File: config.mk
export PLATFORM = ihp-sg13g2
export DESIGN_NAME = tile_renderer_flat
export DESIGN_NICKNAME = d
export VERILOG_FILES = /design/src/rtl/tile_renderer_if.sv /design/src/rtl/tile_renderer.sv /design/src/flat_wrapper.sv
export SDC_FILE = /design/constraint.sdc
export NUM_CORES = 1
export LEC_CHECK = 0
export ABC_AREA = 0
export ABC_CLOCK_PERIOD_IN_PS = 1400
export BUFFER_PORTS_ARGS = -buffer_cell sg13g2_buf_2
export CORE_MARGIN = 22
export CORE_UTILIZATION = 24
export CTS_BUF_LIST = sg13g2_buf_8
export DETAILED_ROUTE_END_ITERATION = 16
export GPL_TIMING_DRIVEN = 1
export SETUP_SLACK_MARGIN = 0.3
export SKIP_LAST_GASP = 1
export SYNTH_ARGS = -nofsm -noshare
export SYNTH_HDL_FRONTEND = slang
export SYNTH_SLANG_ARGS = --single-unit
File: constraint.sdc
create_clock -name clock -period 1.4 [get_ports clock]
set_input_delay 0 -clock clock [delete_from_list [all_inputs] [get_ports clock]]
set_output_delay 0 -clock clock [all_outputs]
set_load 0.02 [all_outputs]
File: src/rtl/tile_renderer_if.sv
// Command and pixel-write bundle between the game FSM, tile_renderer and vga_adapter.
// master = the renderer (pixel-write initiator); slave = command source / pixel sink side.
interface tile_renderer_if;
    logic       req;
    logic       cmd_clear;
    logic [1:0] tile_col;
    logic [1:0] tile_row;
    logic [2:0] fill_color;
    logic       border_en;
    logic       stall;
    logic       busy;
    logic       done;
    logic [9:0] x;
    logic [8:0] y;
    logic [2:0] color;
    logic       write;

    modport master (
        input  req, cmd_clear, tile_col, tile_row, fill_color, border_en, stall,
        output busy, done, x, y, color, write
    );

    modport slave (
        output req, cmd_clear, tile_col, tile_row, fill_color, border_en, stall,
        input  busy, done, x, y, color, write
    );
endinterface

File: src/rtl/tile_renderer.sv
// Sweeps one draw command (tile fill or full-screen clear) out as one pixel write per
// cycle, row-major with x fastest; sink back-pressure via stall holds the sweep.
module tile_renderer #(
    parameter int unsigned TILE_W       = 160,
    parameter int unsigned TILE_H       = 120,
    parameter int unsigned SCR_W        = 640,
    parameter int unsigned SCR_H        = 480,
    parameter logic [2:0]  BORDER_COLOR = 3'b000
) (
    input logic             clock,
    input logic             reset,
    tile_renderer_if.master bus
);
    localparam logic [9:0] TW    = 10'(TILE_W);
    localparam logic [8:0] TH    = 9'(TILE_H);
    localparam logic [9:0] TW_M1 = 10'(TILE_W - 1);
    localparam logic [8:0] TH_M1 = 9'(TILE_H - 1);
    localparam logic [9:0] SW_M1 = 10'(SCR_W - 1);
    localparam logic [8:0] SH_M1 = 9'(SCR_H - 1);

    typedef enum logic [1:0] {IDLE, DRAW, FIN} state_t;

    state_t     state_q, state_d;
    logic       cmd_clear_q, cmd_clear_d;
    logic [1:0] tile_col_q, tile_col_d;
    logic [1:0] tile_row_q, tile_row_d;
    logic [2:0] fill_color_q, fill_color_d;
    logic       border_en_q, border_en_d;
    logic [9:0] lx_q, lx_d;
    logic [8:0] ly_q, ly_d;
    logic       last_q, last_d;
    logic       busy_q, busy_d;
    logic       done_q, done_d;
    logic       write_q, write_d;
    logic [9:0] x_q, x_d;
    logic [8:0] y_q, y_d;
    logic [2:0] color_q, color_d;

    logic       accept, emit;
    logic       e_clear, e_border, on_edge, is_last;
    logic [1:0] e_col, e_row;
    logic [2:0] e_fill, pix_color;
    logic [9:0] e_lx, w_m1, pix_x;
    logic [8:0] e_ly, h_m1, pix_y;

    always_ff @(posedge clock) begin
        if (reset) begin
            state_q      <= IDLE;
            cmd_clear_q  <= 1'b0;
            tile_col_q   <= '0;
            tile_row_q   <= '0;
            fill_color_q <= '0;
            border_en_q  <= 1'b0;
            lx_q         <= '0;
            ly_q         <= '0;
            last_q       <= 1'b0;
            busy_q       <= 1'b0;
            done_q       <= 1'b0;
            write_q      <= 1'b0;
            x_q          <= '0;
            y_q          <= '0;
            color_q      <= '0;
        end else begin
            state_q      <= state_d;
            cmd_clear_q  <= cmd_clear_d;
            tile_col_q   <= tile_col_d;
            tile_row_q   <= tile_row_d;
            fill_color_q <= fill_color_d;
            border_en_q  <= border_en_d;
            lx_q         <= lx_d;
            ly_q         <= ly_d;
            last_q       <= last_d;
            busy_q       <= busy_d;
            done_q       <= done_d;
            write_q      <= write_d;
            x_q          <= x_d;
            y_q          <= y_d;
            color_q      <= color_d;
        end
    end

    always_comb begin
        state_d = state_q;
        unique case (state_q)
            IDLE:    if (bus.req) state_d = DRAW;
            DRAW:    if (last_q) state_d = FIN;
            FIN:     state_d = IDLE;
            default: state_d = IDLE;
        endcase
    end

    // Pixel (0,0) is emitted on the accept edge straight from the inputs so the first
    // write lands one cycle after acceptance; afterwards the latched command is used.
    assign accept = (state_q == IDLE) && bus.req;
    assign emit   = accept || ((state_q == DRAW) && !last_q && !bus.stall);

    always_comb begin
        e_clear  = accept ? bus.cmd_clear  : cmd_clear_q;
        e_col    = accept ? bus.tile_col   : tile_col_q;
        e_row    = accept ? bus.tile_row   : tile_row_q;
        e_fill   = accept ? bus.fill_color : fill_color_q;
        e_border = accept ? bus.border_en  : border_en_q;
        e_lx     = accept ? '0 : lx_q;
        e_ly     = accept ? '0 : ly_q;
        w_m1     = e_clear ? SW_M1 : TW_M1;
        h_m1     = e_clear ? SH_M1 : TH_M1;
        on_edge  = (e_lx == '0) || (e_lx == TW_M1) || (e_ly == '0) || (e_ly == TH_M1);
        pix_x    = e_clear ? e_lx : 10'(e_col) * TW + e_lx;
        pix_y    = e_clear ? e_ly : 9'(e_row) * TH + e_ly;
        pix_color = (!e_clear && e_border && on_edge) ? BORDER_COLOR : e_fill;
        is_last  = (e_lx == w_m1) && (e_ly == h_m1);
    end

    always_comb begin
        cmd_clear_d  = cmd_clear_q;
        tile_col_d   = tile_col_q;
        tile_row_d   = tile_row_q;
        fill_color_d = fill_color_q;
        border_en_d  = border_en_q;
        lx_d         = lx_q;
        ly_d         = ly_q;
        last_d       = (state_q == DRAW) ? last_q : 1'b0;
        x_d          = x_q;
        y_d          = y_q;
        color_d      = color_q;
        write_d      = 1'b0;
        busy_d       = (state_d == DRAW);
        done_d       = (state_d == FIN);
        if (accept) begin
            cmd_clear_d  = bus.cmd_clear;
            tile_col_d   = bus.tile_col;
            tile_row_d   = bus.tile_row;
            fill_color_d = bus.fill_color;
            border_en_d  = bus.border_en;
        end
        if (emit) begin
            write_d = 1'b1;
            x_d     = pix_x;
            y_d     = pix_y;
            color_d = pix_color;
            last_d  = is_last;
            lx_d    = (e_lx == w_m1) ? '0 : e_lx + 10'd1;
            ly_d    = (e_lx == w_m1) ? e_ly + 9'd1 : e_ly;
        end
    end

    assign bus.busy  = busy_q;
    assign bus.done  = done_q;
    assign bus.write = write_q;
    assign bus.x     = x_q;
    assign bus.y     = y_q;
    assign bus.color = color_q;
endmodule
File: src/flat_wrapper.sv
// flat-port wrapper written by rule: the top's interface ports become plain ports
module tile_renderer_flat 
#(
    parameter int unsigned TILE_W       = 160,
    parameter int unsigned TILE_H       = 120,
    parameter int unsigned SCR_W        = 640,
    parameter int unsigned SCR_H        = 480,
    parameter logic [2:0]  BORDER_COLOR = 3'b000
)
  (clock, reset, bus_req, bus_cmd_clear, bus_tile_col, bus_tile_row, bus_fill_color, bus_border_en, bus_stall, bus_busy, bus_done, bus_x, bus_y, bus_color, bus_write);
  tile_renderer_if bus_i ();
  input logic clock;
  input logic reset;
  input wire logic [$bits(bus_i.req)-1:0] bus_req;
  input wire logic [$bits(bus_i.cmd_clear)-1:0] bus_cmd_clear;
  input wire logic [$bits(bus_i.tile_col)-1:0] bus_tile_col;
  input wire logic [$bits(bus_i.tile_row)-1:0] bus_tile_row;
  input wire logic [$bits(bus_i.fill_color)-1:0] bus_fill_color;
  input wire logic [$bits(bus_i.border_en)-1:0] bus_border_en;
  input wire logic [$bits(bus_i.stall)-1:0] bus_stall;
  output wire logic [$bits(bus_i.busy)-1:0] bus_busy;
  output wire logic [$bits(bus_i.done)-1:0] bus_done;
  output wire logic [$bits(bus_i.x)-1:0] bus_x;
  output wire logic [$bits(bus_i.y)-1:0] bus_y;
  output wire logic [$bits(bus_i.color)-1:0] bus_color;
  output wire logic [$bits(bus_i.write)-1:0] bus_write;
  assign bus_i.req = bus_req;
  assign bus_i.cmd_clear = bus_cmd_clear;
  assign bus_i.tile_col = bus_tile_col;
  assign bus_i.tile_row = bus_tile_row;
  assign bus_i.fill_color = bus_fill_color;
  assign bus_i.border_en = bus_border_en;
  assign bus_i.stall = bus_stall;
  assign bus_busy = bus_i.busy;
  assign bus_done = bus_i.done;
  assign bus_x = bus_i.x;
  assign bus_y = bus_i.y;
  assign bus_color = bus_i.color;
  assign bus_write = bus_i.write;
  tile_renderer #(.TILE_W(TILE_W), .TILE_H(TILE_H), .SCR_W(SCR_W), .SCR_H(SCR_H), .BORDER_COLOR(BORDER_COLOR)) u_core (.clock(clock), .reset(reset), .bus(bus_i));
endmodule
# After elaboration in Yosys (flattened, before gate mapping)
# Index checks and enable logic that the tools add are counted.
# word_totals
word_cells	65
output_inout_bits	25
regBits	56
inputBits	13
# classes
n_eq_ne	8
n_mul	2
n_reduce_logical	16
n_addsub	4
muxes	20
# ops
operator	count
$mux W10	4
$mux W9	4
$add A10 B1 Y10 const B	1
$add A10 B10 Y10	1
$eq A10 B10 Y1	1
$eq A10 B8 Y1 const B	1
$logic_not A10 Y1	1
$add A9 B1 Y9 const B	1
$add A9 B9 Y9	1
$eq A9 B7 Y1 const B	1
$eq A9 B9 Y1	1
$logic_not A9 Y1	1
$mux W2	4
$logic_and A1 B1 Y1	6
$mul A2 B4 Y6 const B	1
$mux W3	2
$mul A2 B3 Y5 const B	1
$mux W1	5
$eq A2 B1 Y1 const B	2
$logic_or A1 B1 Y1	4
$pmux W2 S2	1
$logic_not A1 Y1	3
$eq A2 B2 Y1 const B	1
$logic_not A2 Y1	1
$ne A2 B1 Y1 const B	1

# Logic depth before layout (Yosys ltp)
# Gate-level depths: netlist of run 1.
# depth
word_depth	9
ltp_mapped	9
ltp_nobuf	6

# Worst setup path after synthesis of run 1
# OpenSTA, ideal clock, no wires.
# synth_path
path_kind	register to register
from	reg, netlist name u_core.bus.busy
to	reg u_core.ly_q[4]
path_slack_ns	0.122
setup_ns	0.122
period_less_slack_ns	1.278
required_ns	1.278
t_arrival_ns	1.156
stages_incl_launch_ff	8
path_buffers	1
path_cell_list	dfrbpq_1 nand2b_1 o21ai_1 and3_1 o21ai_1 buf_4 nor4_2 mux2_1
# synth_lines
item	line_no	text
to (signal assigned)	tile_renderer.sv:71	ly_q <= ly_d;
to (decl)	tile_renderer.sv:30	logic [8:0] ly_q, ly_d;

==> results of run 1 <==
## placed cells by master, fill, tap and decap left out, drive strengths merged
| cell | instances |
|---|---|
| a21o | 7 |
| a21oi | 47 |
| a221oi | 6 |
| a22oi | 6 |
| and2 | 17 |
| and3 | 5 |
| and4 | 1 |
| buf | 151 |
| dfrbpq | 54 |
| dlygate4sd3 | 2 |
| inv | 17 |
| mux2 | 9 |
| nand2 | 50 |
| nand2b | 7 |
| nand3 | 17 |
| nand3b | 2 |
| nand4 | 5 |
| nor2 | 36 |
| nor2b | 8 |
| nor3 | 12 |
| nor4 | 6 |
| o21ai | 36 |
| or2 | 8 |
| or3 | 5 |
| or4 | 3 |
| tiehi | 54 |
| xnor2 | 11 |
| xor2 | 4 |
## worst max-delay path, stage by stage, from the launching register on
cell and delay, ns:
dfrbpq_2 0.20, nand2b_2 0.13, o21ai_1 0.21, buf_1 0.12
buf_2 0.08, buf_1 0.07, buf_1 0.07, buf_1 0.07
buf_2 0.08, buf_1 0.06, buf_1 0.07, buf_1 0.07
buf_1 0.07, a21oi_2 0.05
## report_power, final
part	total [mW]	internal, mW	switching [mW]
sequential	2.17	2.15	0.0227
combinational	0.398	0.180	0.218
clock	0.869	0.478	0.390
total	3.44	2.80	0.630
## metal layers
layer	routed length (um)	vias to the layer above	global-route usage (%)
Metal3	6428	97	7.533
Metal5	0	-	0
Metal1	-	1742	-
Metal4	483	0	0.02230
Metal2	7374	1481	11.84
## through the flow
| stage | utilization [%] | setup slack, ns | instances |
|---|---|---|---|
| after floorplan | - | 0.1746 | 458 |
| after global placement | 28.23 | 0.07887 | 524 |
| after detailed placement | 28.23 | 0.06258 | 524 |
| after CTS | 31.41 | 0.1231 | 568 |
| after global routing | 32.73 | -0.1495 | 586 |
| final | 32.73 | -0.06818 | 586 |
## timing repair
action | in CTS | in global routing
hold buffers | 2 | 0
hold endpoints to repair | 2 | 0
setup buffers | 31 | 18
gates resized for setup | 62 | 34
pin swaps | 21 | 20
endpoints found under the setup margin | 41 | 44
## registers in the layout, summed over array words and instances, names as in the netlist
| register | flops |
|---|---|
| u_core.border_en_q | 1 |
| u_core.bus.busy | 1 |
| u_core.bus.color | 3 |
| u_core.bus.done | 1 |
| u_core.bus.write | 1 |
| u_core.bus.x | 10 |
| u_core.bus.y | 9 |
| u_core.cmd_clear_q | 1 |
| u_core.fill_color_q | 3 |
| u_core.last_q | 1 |
| u_core.lx_q | 10 |
| u_core.ly_q | 9 |
| u_core.tile_col_q | 2 |
| u_core.tile_row_q | 2 |
## layout make-up
cell class / instances / area, um^2 / share of cell area [%]
clock buffer: 9 / 212.3 / 2.666
sequential: 54 / 2658 / 33.39
clock inverter: 2 / 10.89 / 0.1367
tie: 54 / 391.9 / 4.923
timing repair buffer: 144 / 1462 / 18.37
multi-input combinational: 308 / 3137 / 39.40
inverter: 15 / 88.91 / 1.117
## worst paths after layout
kind	from	endpoint	slack, ns	cells after the start
max	u_core.bus.busy$_SDFF_PP0_	u_core.cmd_clear_q$_SDFF_PP0_	-0.07	13
min	bus_tile_row[0]	u_core.tile_row_q[0]$_SDFF_PP0_	0.05	3
max reg2reg	u_core.bus.busy$_SDFF_PP0_	u_core.cmd_clear_q$_SDFF_PP0_	-0.07	13
min reg2reg	u_core.bus.x[2]$_SDFFE_PP0P_	u_core.bus.x[2]$_SDFFE_PP0P_	0.29	2
## cells by family (layout without fill, tap and decap cells)
group / after synthesis / in the layout / share of synthesized area, %
AOI/OAI and AO/OA: 102 / 102 / 16.84
xor gates and xnor gates: 15 / 15 / 3.668
buffers and inverters: 42 / 170 / 5.196
DFF: 54 / 54 / 44.56
muxes: 9 / 9 / 2.751
other: 1 / 54 / 0.1223
and+or+nand+nor: 182 / 182 / 26.87
==> flow_metrics.env, run 1 <==
export IMPL_outcome="finished, violations left"
export IMPL_failed_checks="setup timing"
export IMPL_grt_max_degree=9
export IMPL_endpoint_kind="flop"
export IMPL_gp_congestion=0.4828
export IMPL_grtUsageTotal_pct=4.730
export IMPL_drc=0
export IMPL_worstPathArrival_ns=1.53
export IMPL_vias_per_cell=5.666
export IMPL_rsz0062_at_grt="true"
export IMPL_worst_path_max_fanout=4
export IMPL_ys_seq_elements=54
export IMPL_antenna_left=0
export IMPL_antenna_found_initial=0
export IMPL_finClkSkew_ns=0.005668
export IMPL_synth_top_area_share_pct=44.56
export IMPL_seq_area_frac_synth_pct=44.56
export IMPL_synthTopCellsByArea="dfrbpq_1, a21oi_1, nand2_1, o21ai_1, nor2_1"
export IMPL_post_dp_cell_area_mm2=0.006868
export IMPL_finalPower_mw=3.436
export IMPL_cts_sinks=54
export IMPL_drt_iter0_drc=176
export IMPL_tap_cells=0
export IMPL_critPathRequiredTime_ns=1.46
export IMPL_ys_warn_count=1
export IMPL_syn_area_per_cell_um2=14.66
export IMPL_finalSetupTns_ns=-0.3203
export IMPL_dp_hpwl_mm=10.30
export IMPL_worstMarginPinSlew_ns=0.2832
export IMPL_post_route_cell_area_mm2=0.007962
export IMPL_setup_viol=8
export IMPL_core_mm2=0.02433
export IMPL_ir_worst_vdd_mv=6.381
export IMPL_synth_largest_area_cell="dfrbpq_1"
export IMPL_drv_fanout=0
export IMPL_fp_dieW_um=201.3
export IMPL_yosysMostFrequentCell="dfrbpq_1"
export IMPL_grt_pass1_vias=3359
export IMPL_synthFlopType="dfrbpq_1"
export IMPL_synth_area_mm2=0.005937
export IMPL_start_util_pct=24.41
export IMPL_drive_above_1_share_pct=22.53
export IMPL_grt_ovfl_total=0
export IMPL_power_density_mw_per_mm2=431.6
export IMPL_slew_headroom_pct=88.71
export IMPL_cts_root_buf="buf_8"
export IMPL_synth_cells=405
export IMPL_cts_buffer_depth=2
export IMPL_max_freq_ghz=0.6811
export IMPL_grt_pass1_wl_mm=21.68
export IMPL_synth_common_cells="dfrbpq_1, nand2_1, a21oi_1"
export IMPL_rows=41
export IMPL_fin_hold_ws_ns=0.04750
export IMPL_period_needed_ns=1.468
export IMPL_nets=599
export IMPL_worstSetupPathType="reg2reg"
export IMPL_wl_per_cell_um=24.38
export IMPL_drv_cap=0
export IMPL_finalHoldViolCount=0
export IMPL_clkLatencyLatePin_ns=0.19
export IMPL_antenna_cells=0
export IMPL_timing_final_crit_share_pct=104.9
export IMPL_fillers=1647
export IMPL_ios=38
export IMPL_path_clk_slew_ns=0.03
export IMPL_worst_slack_ns=-0.06818
export IMPL_routed_via_count=3320
export IMPL_cts_tree="done"
export IMPL_die_area_mm2=0.04051
export IMPL_synth_cell_types=33
export IMPL_area_growth_pct=34.11
export IMPL_p_leak_nw=1055
export IMPL_cts_buffers=9
export IMPL_firstDrtPassIters=4
export IMPL_cp_start_kind="flop"
export IMPL_slew_violations=0
export IMPL_die_h_um=201.3
export IMPL_hp_class="in2reg"
export IMPL_io_buffer_count=37
export IMPL_h_tree_depth=3
export IMPL_drt_wl_total_mm=14.29
Note: power is estimated with default switching activity, not from simulation.
==> run 2: changes to the inputs <==
ABC_AREA = 1   (was 0)
BUFFER_PORTS_ARGS = -buffer_cell sg13g2_buf_1   (was -buffer_cell sg13g2_buf_2)
==> run 2 against run 1 <==
  * The run still ends with setup timing unresolved
  * Design area up 7.0%
  * Sequential power about the same
  * Setup slack worse by 0.24 ns
  * Die area down 3.7%
  * Hold slack worse by 0.020 ns
  * Global-route usage about the same
  * Core utilization up 4.1 points
  * Critical endpoint is now u_core.ly_q[5]$_SDFFE_PP0P_
  * Highest routed layer is now Metal5
==> flow_metrics.env, run 2 <==
export IMPL_outcome="finished, violations left"
export IMPL_failed_checks="setup timing"
export IMPL_h_tree_depth=3
export IMPL_synth_cells=423
export IMPL_nets=689
export IMPL_routed_via_count=3505
export IMPL_critPathRequiredTime_ns=1.46
export IMPL_drc=0
export IMPL_layout_common_cells="buf_1, tiehi, dfrbpq_1"
export IMPL_synth_top_area_share_pct=46.78
export IMPL_cts_root_buf="buf_8"
export IMPL_cp_start_kind="flop"
export IMPL_slew_violations=0
export IMPL_grt_pass1_wl_mm=21.23
export IMPL_area_growth_pct=50.69
export IMPL_synth_largest_area_cell="dfrbpq_1"
export IMPL_ys_warn_count=1
export IMPL_reg2reg_slack_ns=-0.31
export IMPL_fillers=1533
export IMPL_finClkSkew_ns=0.007966
export IMPL_ys_seq_elements=54
export IMPL_routed_wl_metal4_um=421
export IMPL_cts_sinks=54
export IMPL_gp_congestion=0.4960
export IMPL_drt_wl_total_mm=13.94
export IMPL_worst_slack_ns=-0.3084
export IMPL_path_clk_slew_ns=0.03
export IMPL_vias_per_cell=5.147
export IMPL_antenna_found_initial=0
export IMPL_dp_hpwl_mm=10.61
export IMPL_firstDrtPassIters=4
export IMPL_whs_endpoint="u_core.bus.y[0]$_SDFFE_PP0P_"
export IMPL_drt_iter0_drc=145
export IMPL_ios=38
export IMPL_cts_buffer_depth=2
export IMPL_rsz0062_at_grt="true"
export IMPL_rows=40
export IMPL_min_path_cells=2
export IMPL_r2r_cells=15
export IMPL_post_route_cell_area_mm2=0.008522
export IMPL_seq_area_frac_synth_pct=46.78
export IMPL_drv_fanout=0
export IMPL_slew_headroom_pct=90.48
export IMPL_worst_path_max_fanout=4
export IMPL_r2r_start="u_core.bus.done$_SDFF_PP0_"
export IMPL_die_h_um=197.5
export IMPL_grtUsageTotal_pct=4.718
export IMPL_period_needed_ns=1.708
export IMPL_worstSetupPathType="reg2reg"
export IMPL_clkLatencyLatePin_ns=0.18
export IMPL_setup_viol=22
export IMPL_final_util_pct=36.81
export IMPL_worstMarginPinSlew_ns=0.2387
export IMPL_synth_cell_types=25
export IMPL_worstPathArrival_ns=1.76
export IMPL_io_buffer_count=37
export IMPL_yosysMostFrequentCell="nor2_1"
export IMPL_start_util_pct=24.43
export IMPL_max_freq_ghz=0.5853
export IMPL_critPathLaunch="u_core.bus.done$_SDFF_PP0_"
export IMPL_fp_dieW_um=197.5
export IMPL_syn_area_per_cell_um2=13.37
export IMPL_tap_cells=0
export IMPL_wl_metal2_mm=7.755
export IMPL_mostFrequentLayoutCell="buf_1"
export IMPL_die_area_mm2=0.03901
export IMPL_synth_area_mm2=0.005655
export IMPL_core_mm2=0.02315
export IMPL_p_leak_nw=952.5
export IMPL_grt_ovfl_total=0
export IMPL_cts_tree="done"
export IMPL_ir_worst_vdd_mv=8.679
export IMPL_finalSetupTns_ns=-3.301
export IMPL_grt_pass1_vias=3474
export IMPL_worstHoldStart="reset"
export IMPL_cts_buffers=9
export IMPL_endpoint_kind="flop"
export IMPL_drv_cap=0
export IMPL_hp_class="in2reg"
export IMPL_rr_endpoint="u_core.ly_q[5]$_SDFFE_PP0P_"
export IMPL_antenna_left=0
export IMPL_finalHoldViolCount=0
export IMPL_synthFlopType="dfrbpq_1"
export IMPL_grt_max_degree=9
export IMPL_wl_per_cell_um=20.47
export IMPL_post_dp_cell_area_mm2=0.007279
export IMPL_timing_final_crit_share_pct=122.0
export IMPL_power_density_mw_per_mm2=431.9
export IMPL_synthTopCellsByArea="dfrbpq_1, a21oi_1, nor2_1, nand2_1, o21ai_1"
export IMPL_fin_hold_ws_ns=0.02737
export IMPL_drive_above_1_share_pct=21.29
export IMPL_wl_metal3_mm=5.754
export IMPL_synth_common_cells="nor2_1, nand2_1, inv_1"
export IMPL_antenna_cells=0
==> run 2: changes by cell type after synthesis, moves of 7 or more <==
cell / previous run / this run
inv_1: 15 / 55
nand2_1: 50 / 60
a21oi_1: 46 / 53
mux2_1: 9 / 0
xnor2_1: 11 / 4
buf_1: 21 / 14
and2_1: 17 / 0
or2_1: 8 / 0
nor2_1: 36 / 61
==> run 2: final cells by class <==
type                       instances  area (um^2)  area share [%]
clock buffer                       9        212.3           2.491
clock inverter                     7        38.10          0.4471
inverter                          55        328.4           3.854
multi-input combinational        297         2903           34.06
sequential                        54         2649           31.08
tie                               54        391.9           4.599
timing repair buffer             205         1999           23.46
==> run 2: critical path, stage by stage, from the launching register on <==
cell	delay (ns)
dfrbpq_2	0.19
buf_2	0.08
nor2_2	0.07
nand2_2	0.08
o21ai_1	0.15
nand3_1	0.11
nand2_1	0.06
nand2_2	0.05
nor2b_2	0.07
nand3_1	0.11
nor3_2	0.15
nand3_1	0.19
buf_1	0.12
buf_1	0.07
nand3_1	0.04
o21ai_1	0.06
==> run 2: timing repair <==
action,in CTS,in global routing
resized for setup,57,60
endpoints found under the setup margin,45,49
hold buffers,0,0
setup buffers,23,16
pin swaps,20,31
==> run 2: worst max path at each step <==
stage / endpoint / slack (ns) / cells after the start
finish: u_core.ly_q[5]$_SDFFE_PP0P_ / -0.31 / 15
global route: u_core.ly_q[7]$_SDFFE_PP0P_ / -0.44 / 14
CTS: u_core.ly_q[8]$_SDFFE_PP0P_ / -0.23 / 15
detailed placement: u_core.ly_q[8]$_SDFFE_PP0P_ / -0.25 / 15
global placement: u_core.bus.y[7]$_SDFFE_PP0P_ / -0.20 / 17
floorplan: u_core.ly_q[8]$_SDFFE_PP0P_ / -0.31 / 15
==> run 2: kinds of logic after synthesis <==
logic type / Yosys count / share of synthesized area, %
AND/OR/NAND/NOR: 196 / 28.68
AO/OA/AOI/OAI: 96 / 15.62
buffers and inverters: 71 / 7.507
flip-flops: 54 / 46.78
XOR/XNOR: 5 / 1.283
other: 1 / 0.1283
==> run 2: power by group <==
| part | switching [mW] | total [mW] | internal (mW) |
|---|---|---|---|
| registers | 0.0183 | 2.19 | 2.17 |
| logic | 0.307 | 0.584 | 0.277 |
| clock network | 0.418 | 0.908 | 0.490 |
| total | 0.743 | 3.68 | 2.94 |
==> run 2: per-layer routing <==
layer	track usage [%]	share of wire [%]
Metal2	11.70	56
Metal5	0	0.079
Metal4	0.02292	3.0
Metal3	7.594	41
==> run 2: per-stage QoR <==
stage                     instances  power, mW  setup WS [ns]
after floorplan                 476      2.468        -0.3074
after global placement          626      2.617        -0.1965
after detailed placement        626      2.621        -0.2527
after CTS                       665      3.612        -0.2341
after global routing            681      3.824        -0.4415
final                           681      3.681        -0.3084
